[config.mk]
export PLATFORM = ihp-sg13g2
export DESIGN_NAME = seg7_flash_stage
export DESIGN_NICKNAME = d
export VERILOG_FILES = /design/src/rtl/seg7_flash_stage.sv
export SDC_FILE = /design/constraint.sdc
export NUM_CORES = 1
export LEC_CHECK = 0
export BUFFER_PORTS_ARGS = -buffer_cell sg13g2_buf_2
export CAP_MARGIN = 0
export CORE_UTILIZATION = 50
export CTS_BUF_LIST = sg13g2_buf_8
export CTS_CLUSTER_DIAMETER = 60
export DETAILED_ROUTE_END_ITERATION = 7
export HOLD_SLACK_MARGIN = 0.08
export PLACE_DENSITY = 0.78
export SLEW_MARGIN = 20
export SYNTH_ARGS = -nofsm -noshare
export SYNTH_HDL_FRONTEND = slang
export SYNTH_SLANG_ARGS = --single-unit
[constraint.sdc]
create_clock -name clk -period 1.4 [get_ports clk]
set_input_delay 0.42 -clock clk [delete_from_list [all_inputs] [get_ports clk]]
set_output_delay 0.42 -clock clk [all_outputs]
set_load 0.02 [all_outputs]
[src/rtl/seg7_flash_stage.sv]
// rtl/seg7_flash_stage.sv - registered seven-segment output stage with timed digit blinking
// Optional build macro SEG7_FREEZE_EN: blink phases show a frame snapshot taken at the request.
module seg7_flash_stage #(
    parameter int TICKS_PER_HALF = 25000000,
    parameter int CNT_W          = 25
) (
    input  logic        clk,
    input  logic        rst,
    input  logic [41:0] frame_in,
    input  logic        flash_req,
    input  logic [3:0]  flash_count,
    input  logic [5:0]  digit_mask,
    output logic [41:0] frame_out,
    output logic        busy,
    output logic        done_pulse
);

    localparam logic [1:0] IDLE = 2'd0;
    localparam logic [1:0] OFF  = 2'd1;
    localparam logic [1:0] ON   = 2'd2;
    localparam logic [1:0] DONE = 2'd3;

    localparam logic [CNT_W-1:0] TICK_LAST = CNT_W'(TICKS_PER_HALF - 1);
    localparam logic [41:0]      ALL_DARK  = 42'h3FF_FFFF_FFFF;

    logic [1:0]       state;
    logic [CNT_W-1:0] tickCnt;
    logic [3:0]       periodsLeft;
    logic [5:0]       maskLatch;
    logic             zeroDone;
    logic             tickLast;
    logic             acceptReq;
    logic [41:0]      srcFrame;
    logic [41:0]      nextFrame;

    assign tickLast  = (tickCnt == TICK_LAST);
    assign acceptReq = (state == IDLE) && flash_req && (flash_count != 4'd0);

`ifdef SEG7_FREEZE_EN
    logic [41:0] snapFrame;

    always_ff @(posedge clk or negedge rst) begin
        if (!rst) begin
            snapFrame <= ALL_DARK;
        end else if (acceptReq) begin
            snapFrame <= frame_in;
        end
    end

    assign srcFrame = ((state == OFF) || (state == ON)) ? snapFrame : frame_in;
`else
    assign srcFrame = frame_in;
`endif

    always_comb begin
        nextFrame = srcFrame;
        if (state == OFF) begin
            for (int d = 0; d < 6; d++) begin
                if (maskLatch[d]) begin
                    nextFrame[d*7 +: 7] = 7'h7F;
                end
            end
        end
    end

    always_ff @(posedge clk or negedge rst) begin
        if (!rst) begin
            state       <= IDLE;
            tickCnt     <= '0;
            periodsLeft <= 4'd0;
            maskLatch   <= 6'd0;
            zeroDone    <= 1'b0;
            frame_out   <= ALL_DARK;
        end else begin
            frame_out <= nextFrame;
            // A zero-length request completes without ever leaving IDLE.
            zeroDone  <= (state == IDLE) && flash_req && (flash_count == 4'd0);
            case (state)
                IDLE: begin
                    if (acceptReq) begin
                        periodsLeft <= flash_count;
                        maskLatch   <= digit_mask;
                        tickCnt     <= '0;
                        state       <= OFF;
                    end
                end
                OFF: begin
                    if (tickLast) begin
                        tickCnt <= '0;
                        state   <= ON;
                    end else begin
                        tickCnt <= tickCnt + CNT_W'(1);
                    end
                end
                ON: begin
                    if (tickLast) begin
                        tickCnt     <= '0;
                        periodsLeft <= periodsLeft - 4'd1;
                        state       <= (periodsLeft == 4'd1) ? DONE : OFF;
                    end else begin
                        tickCnt <= tickCnt + CNT_W'(1);
                    end
                end
                DONE: begin
                    state <= IDLE;
                end
                default: begin
                    state <= IDLE;
                end
            endcase
        end
    end

    assign busy       = (state == OFF) || (state == ON);
    assign done_pulse = (state == DONE) || zeroDone;

endmodule

==> impl_metrics.json, run 1 <==
{
  "status": "finished with violations",
  "failed_checks": "fanout limit",
  "placed_area_um2": 8080,
  "ys_seq_elements": 80,
  "cp_max_fo": 4,
  "wl_per_cell_um": 24.3,
  "clk_pin_slew_worst_paths_ns": 0.03,
  "fin_crit_sh": 0.944,
  "place_hpwl_mm": 10.7,
  "taps": 0,
  "synth_top_cell_area_share": 0.569,
  "skew_ns": 0.0110,
  "synth_seq_area_share": 0.569,
  "initial_utilization": 0.520,
  "p_leak_uw": 0.340,
  "path_cells": "nand4_1, buf_1, or4_1, nor4_2, buf_2, nor3_1, nor4_2",
  "cts_tree": "done",
  "max_slew_margin": 0.900,
  "portBuffers": 98,
  "synth_ff_type": "dfrbpq_1",
  "gp_congestion": 0.554,
  "routed_wl_mm": 13.8,
  "cap_violations": 0,
  "synth.most_common_cell": "dfrbpq_1",
  "drv_fanout": 1,
  "ioPinCount": 99,
  "yosys-top-cells-area": "dfrbpq_1, nor2_1, inv_1",
  "worst_slew_pin_slew_ns": 0.251,
  "final_max_slew_viol_count": 0,
  "cp_common_cell": "nor4_2",
  "slowest_delay_ns": 0.24,
  "antenna_found_initial": 0,
  "synth_top_area_cell": "dfrbpq_1",
  "fin_tns_setup_ns": 0,
  "synth_common_cells": "dfrbpq_1, nor2_1, inv_1",
  "whs_path_depth": 2,
  "peakVddDrop_mv": 9.19,
  "first_pass_iters": 6,
  "ant_nets": 0,
  "fin_crit_ns": 1.32,
  "hp-class": "input pin to flip-flop",
  "avgViaCountPerCell": 5.74,
  "top_layer_used": "Metal4",
  "cts-root-buf": "buf_8",
  "cp_slowest_cell": "or4_1",
  "grt_max_degree": 17,
  "syn_inst": 410,
  "worstPathArrival_ns": 1.41,
  "htree_levels": 4,
  "cts_buffer_depth": 2,
  "fmax_mhz": 756,
  "grt_pass1_wl_mm": 21.7,
  "overflow": 0,
  "syn-cell-area_um2": 6880,
  "cts_hold_buf": 0,
  "final_area_um2": 8560,
  "core_um2": 13200,
  "synth_nets": 465,
  "nNetsFinal": 624,
  "power_per_cell_area_nw_per_um2": 780,
  "grt_pass1_vias": 3299,
  "fp.dieW_um": 152,
  "finalHoldViolCount": 0,
  "crit_required_ns": 1.49,
  "clk_latency_ns": 0.23,
  "synthToLayoutAreaGrowth_pct": 24.4,
  "worstSetupPathType": "flip-flop to flip-flop",
  "drive_gt1_frac": 0.257,
  "wl_metal4_um": 388,
  "cts_sinks": 80,
  "antennaDiodeCount": 0,
  "synth_cell_types": 32,
  "place_ws_ns": -0.0184,
  "rrSetupSlack_ns": 0.08,
  "die_area_um2": 23200,
  "wl_metal2_mm": 7.31,
  "setup_viol": 0,
  "syn_area_per_cell_um2": 16.8,
  "rsz0062_at_grt": "true",
  "num_rows": 30,
  "wl_metal3_mm": 6.05,
  "r2r_cells": 7,
  "critPathLaunchType": "flip-flop",
  "via_count": 3257,
  "yosysWarnings": 1,
  "worst_slack_ns": 0.0777,
  "track_usage": 0.0811,
  "drc": 0,
  "numCtsBuffers": 17,
  "drtIter0Drc": 209,
  "dieHeight_um": 152,
  "end_kind": "flip-flop"
}
## sequential cells by signal, summed over array words and instances (netlist names)
signal,count
periodsLeft,4
maskLatch,6
frame_out,42
tickCnt,25
zeroDone,1
state,2
## what timing repair did
action,in CTS,in global routing
setup buffers,0,8
setup endpoints to repair,0,19
resized for setup,0,5
## cells in the final DEF (no fill, tap or decap), types with 4 or more instances in the layout
master and n:
nand2b_1 7, nand4_1 18, mux2_1 7, nor3_1 14, nand3_1 28, buf_1 43
inv_1 60, buf_4 4, nor4_1 4, or4_1 5, a21oi_1 14, buf_2 109
and4_1 4, a22oi_1 10, o21ai_1 20, a21o_1 6, dfrbpq_1 80, nand2_1 11
nor2_1 62, and2_1 10, and3_1 4, buf_8 21, nor4_2 4
## cell type report
class	instances	area, um^2
repair buffers	160	1450
multi-input cells	249	2450
fillers	682	4670
flip-flops and latches	80	3920
inverters	61	334
clock buffers	17	401
## worst paths after layout
path                                        start                         end
setup / recovery           tickCnt[3]$_DFFE_PN0P_  periodsLeft[2]$_DFFE_PN0P_
hold / removal                       frame_in[17]     frame_out[17]$_DFF_PN1_
setup reg to reg           tickCnt[3]$_DFFE_PN0P_  periodsLeft[2]$_DFFE_PN0P_
hold reg to reg            tickCnt[0]$_DFFE_PN0P_      tickCnt[0]$_DFFE_PN0P_
max in group asynchronous                     rst     frame_out[28]$_DFF_PN1_
min in group asynchronous                     rst     tickCnt[12]$_DFFE_PN0P_
## metrics by stage
stage          power [uW]  std cells  hold slack [ns]   util
4_1_cts              6710        559            0.293  0.641
6_report             6680        567            0.306  0.647
2_1_floorplan        4790        410            0.294      -
5_1_grt              6970        567            0.271  0.647
3_5_place_dp         5260        542            0.305  0.611
3_3_place_gp         5210        542            0.304  0.611
## per-layer routing
layer | track usage | vias to the layer above
Metal1 | - | 1757
Metal2 | 0.205 | 1429
Metal3 | 0.129 | 71
Metal4 | 0 | 0
Metal5 | 0 | -
## cells by family (layout without fill, tap and decap cells)
kind of cell           count (synthesis)  in the layout  share of synthesized area
flip-flops                            80             80                      0.569
multiplexers                           7              7                     0.0185
AO/OA/AOI/OAI                         52             52                     0.0759
buffers and inverters                 81            238                     0.0749
AND/OR/NAND/NOR                      189            189                      0.259
XOR/XNOR                               1              1                    0.00211
## critical path, delay by kind of cell (launching register included)
family / cells / cell delay [ns]
flip-flops: 1 / 0.21
buffers and inverters: 2 / 0.24
AND/OR/NAND/NOR: 5 / 0.74
## power by group
group	internal (uW)	switching (uW)	total [uW]
Combinational	491	704	1190
Clock	882	560	1440
Sequential	3860	181	4040
Total	5230	1450	6680
(Power assumes the default switching activity.)
==> inputs of run 2 (changes only) <==
--- a/config.mk
+++ b/config.mk
@@ -5,14 +5,15 @@
 export SDC_FILE = /design/constraint.sdc
 export NUM_CORES = 1
 export LEC_CHECK = 0
-export BUFFER_PORTS_ARGS = -buffer_cell sg13g2_buf_2
 export CAP_MARGIN = 0
-export CORE_UTILIZATION = 50
+export CORE_MARGIN = 17
+export CORE_UTILIZATION = 57
 export CTS_BUF_LIST = sg13g2_buf_8
 export CTS_CLUSTER_DIAMETER = 60
 export DETAILED_ROUTE_END_ITERATION = 7
+export DONT_BUFFER_PORTS = 1
 export HOLD_SLACK_MARGIN = 0.08
-export PLACE_DENSITY = 0.78
+export PLACE_DENSITY = 0.77
 export SLEW_MARGIN = 20
 export SYNTH_ARGS = -nofsm -noshare
 export SYNTH_HDL_FRONTEND = slang
==> run 2 against run 1 <==
  * The flow still finishes with violations (fanout limit)
  * Critical path depth grew 1
  * Worst setup slack lost 0.0019 ns
  * Sequential power hardly changed
  * Combinational power fell by 24%
  * Maximum frequency is 0.14% lower
  * Global-route usage increased by 0.064 points
  * Final area shrank 13%
  * Critical path type unchanged
==> impl_metrics.json, run 2 (synthesis gave the netlist of run 1 again) <==
{
  "status": "finished with violations",
  "failed_checks": "fanout limit",
  "p_sw_uw": 1380,
  "clk_pin_slew_worst_paths_ns": 0.03,
  "die_area_um2": 20700,
  "clk_latency_ns": 0.23,
  "critPathLaunchType": "flip-flop",
  "hp-class": "input pin to flip-flop",
  "antenna_found_initial": 0,
  "overflow": 0,
  "instances_no_fill": 447,
  "skew_ns": 0.00392,
  "routed_wl_mm": 12.5,
  "p_comb_frac": 0.142,
  "drv_fanout": 1,
  "multi_input_area_um2": 2470,
  "initial_utilization": 0.594,
  "taps": 0,
  "antennaDiodeCount": 0,
  "first_pass_iters": 4,
  "num_rows": 28,
  "hp-start": "frame_in[39]",
  "cap_violations": 0,
  "finalCoreUtilization": 0.646,
  "worstPathArrival_ns": 1.43,
  "place_hpwl_mm": 9.32,
  "peakVddDrop_mv": 8.72,
  "cts_tree": "done",
  "grt_max_degree": 81,
  "cts-root-buf": "buf_8",
  "portBuffers": 0,
  "cts_buffer_depth": 2,
  "fmax_mhz": 755,
  "whs_path_depth": 1,
  "internal-power_uw": 5040,
  "seq_area_um2": 3920,
  "worst_slew_pin_slew_ns": 0.283,
  "end_kind": "flip-flop",
  "layout_commonest_cell": "dfrbpq_1",
  "slowest_delay_ns": 0.22,
  "num-fill-cells": 554,
  "gp_congestion": 0.493,
  "largest_reg_flops": 42,
  "p_total_uw": 6420,
  "fin_crit_sh": 0.946,
  "final_area_um2": 7480,
  "rrSetupSlack_ns": 0.08,
  "crit_required_ns": 1.50,
  "grt_pass1_vias": 2803,
  "numCtsBuffers": 17,
  "power_frac_clock": 0.226,
  "p_leak_uw": 0.302,
  "path_cells": "nand4_1, buf_2, nor3_2, nand4_1, buf_4, buf_1, nand3b_1, nand3_1",
  "track_usage": 0.0817,
  "core_um2": 11600,
  "ioPinCount": 99,
  "drtIter0Drc": 220,
  "placed_area_um2": 7030,
  "dieHeight_um": 144,
  "r2r_cells": 8,
  "htree_levels": 4,
  "fin_crit_ns": 1.32,
  "avgViaCountPerCell": 6.57,
  "cp_slowest_cell": "dfrbpq_1",
  "drc": 0,
  "r2r_end": "tickCnt[14]$_DFFE_PN0P_",
  "reg_top3": "frame_out: 42 flops, tickCnt: 25 flops, maskLatch: 6 flops",
  "drive_gt1_frac": 0.0940,
  "power_per_cell_area_nw_per_um2": 858,
  "hold_path_end": "frame_out[39]$_DFF_PN1_",
  "finalHoldViolCount": 0,
  "r2r-start": "tickCnt[3]$_DFFE_PN0P_",
  "nNetsFinal": 504,
  "setup_viol": 0,
  "sw_frac_of_total": 0.214,
  "cts_sinks": 80,
  "fp.dieW_um": 144,
  "power_frac_seq": 0.633,
  "via_count": 2939,
  "worstSetupPathType": "flip-flop to flip-flop",
  "max_slew_margin": 0.887,
  "grt_pass1_wl_mm": 18.7,
  "cp_max_fo": 8,
  "placedCellCount": 428,
  "cts_hold_buf": 0,
  "final_cell_mix": "dfrbpq_1, nor2_1, inv_1",
  "ant_nets": 0,
  "wl_per_cell_um": 27.9,
  "cp_common_cell": "nand4_1",
  "top_register": "frame_out",
  "synthToLayoutAreaGrowth_pct": 8.62,
  "final_max_slew_viol_count": 0
}
run 2: worst max path at each step:
stage | from | endpoint | slack (ns) | cells after the start
3_3_place_gp | flash_count[2] | tickCnt[18]$_DFFE_PN0P_ | 0.07 | 7
2_1_floorplan | tickCnt[0]$_DFFE_PN0P_ | periodsLeft[1]$_DFFE_PN0P_ | 0.06 | 6
3_5_place_dp | tickCnt[12]$_DFFE_PN0P_ | periodsLeft[2]$_DFFE_PN0P_ | 0.03 | 6
5_1_grt | tickCnt[3]$_DFFE_PN0P_ | tickCnt[14]$_DFFE_PN0P_ | -0.002 | 8
4_1_cts | tickCnt[12]$_DFFE_PN0P_ | periodsLeft[2]$_DFFE_PN0P_ | 0.02 | 6
6_report | tickCnt[3]$_DFFE_PN0P_ | tickCnt[14]$_DFFE_PN0P_ | 0.08 | 8
run 2: cell type report:
type                    count  share of cell area
multi-input cells         249               0.331
flip-flops and latches     80               0.525
repair buffers             40              0.0468
clock buffers              17              0.0536
inverters                  61              0.0444
run 2: through the flow:
step | TNS (ns) | hold WS, ns | setup WS (ns)
floorplan | 0 | 0.294 | 0.0573
global route | -0.00250 | 0.216 | -0.00250
CTS | 0 | 0.232 | 0.0175
finish | 0 | 0.246 | 0.0758
global placement | 0 | 0.303 | 0.0736
detailed placement | 0 | 0.310 | 0.0346
run 2: critical path: cells and delay by family (launching register included):
kind | cells | cell delay [ns]
and+or+nand+nor | 5 | 0.60
DFF | 1 | 0.22
buffers and inverters | 3 | 0.38
run 2: power groups by stage:
stage          sequential, uW  clock [uW]  combinational, uW
6_report                 4060        1450                909
5_1_grt                  4100        1560               1010
4_1_cts                  4050        1480                915
3_5_place_dp             4080           0                907
3_3_place_gp             4060           0                877
2_1_floorplan            4030           0                767
run 2: timing repair:
| item | in CTS | in global routing |
|---|---|---|
| resized for setup | 0 | 7 |
| setup buffers | 0 | 2 |
| setup endpoints to repair | 0 | 13 |
run 2: metal layers:
layer / vias up / GRT usage / wire (um)
Metal1: 1514 / - / -
Metal2: 1307 / 0.216 / 6630
Metal3: 115 / 0.121 / 5320
Metal4: 3 / 0.00158 / 531
Metal5: - / 0 / 12
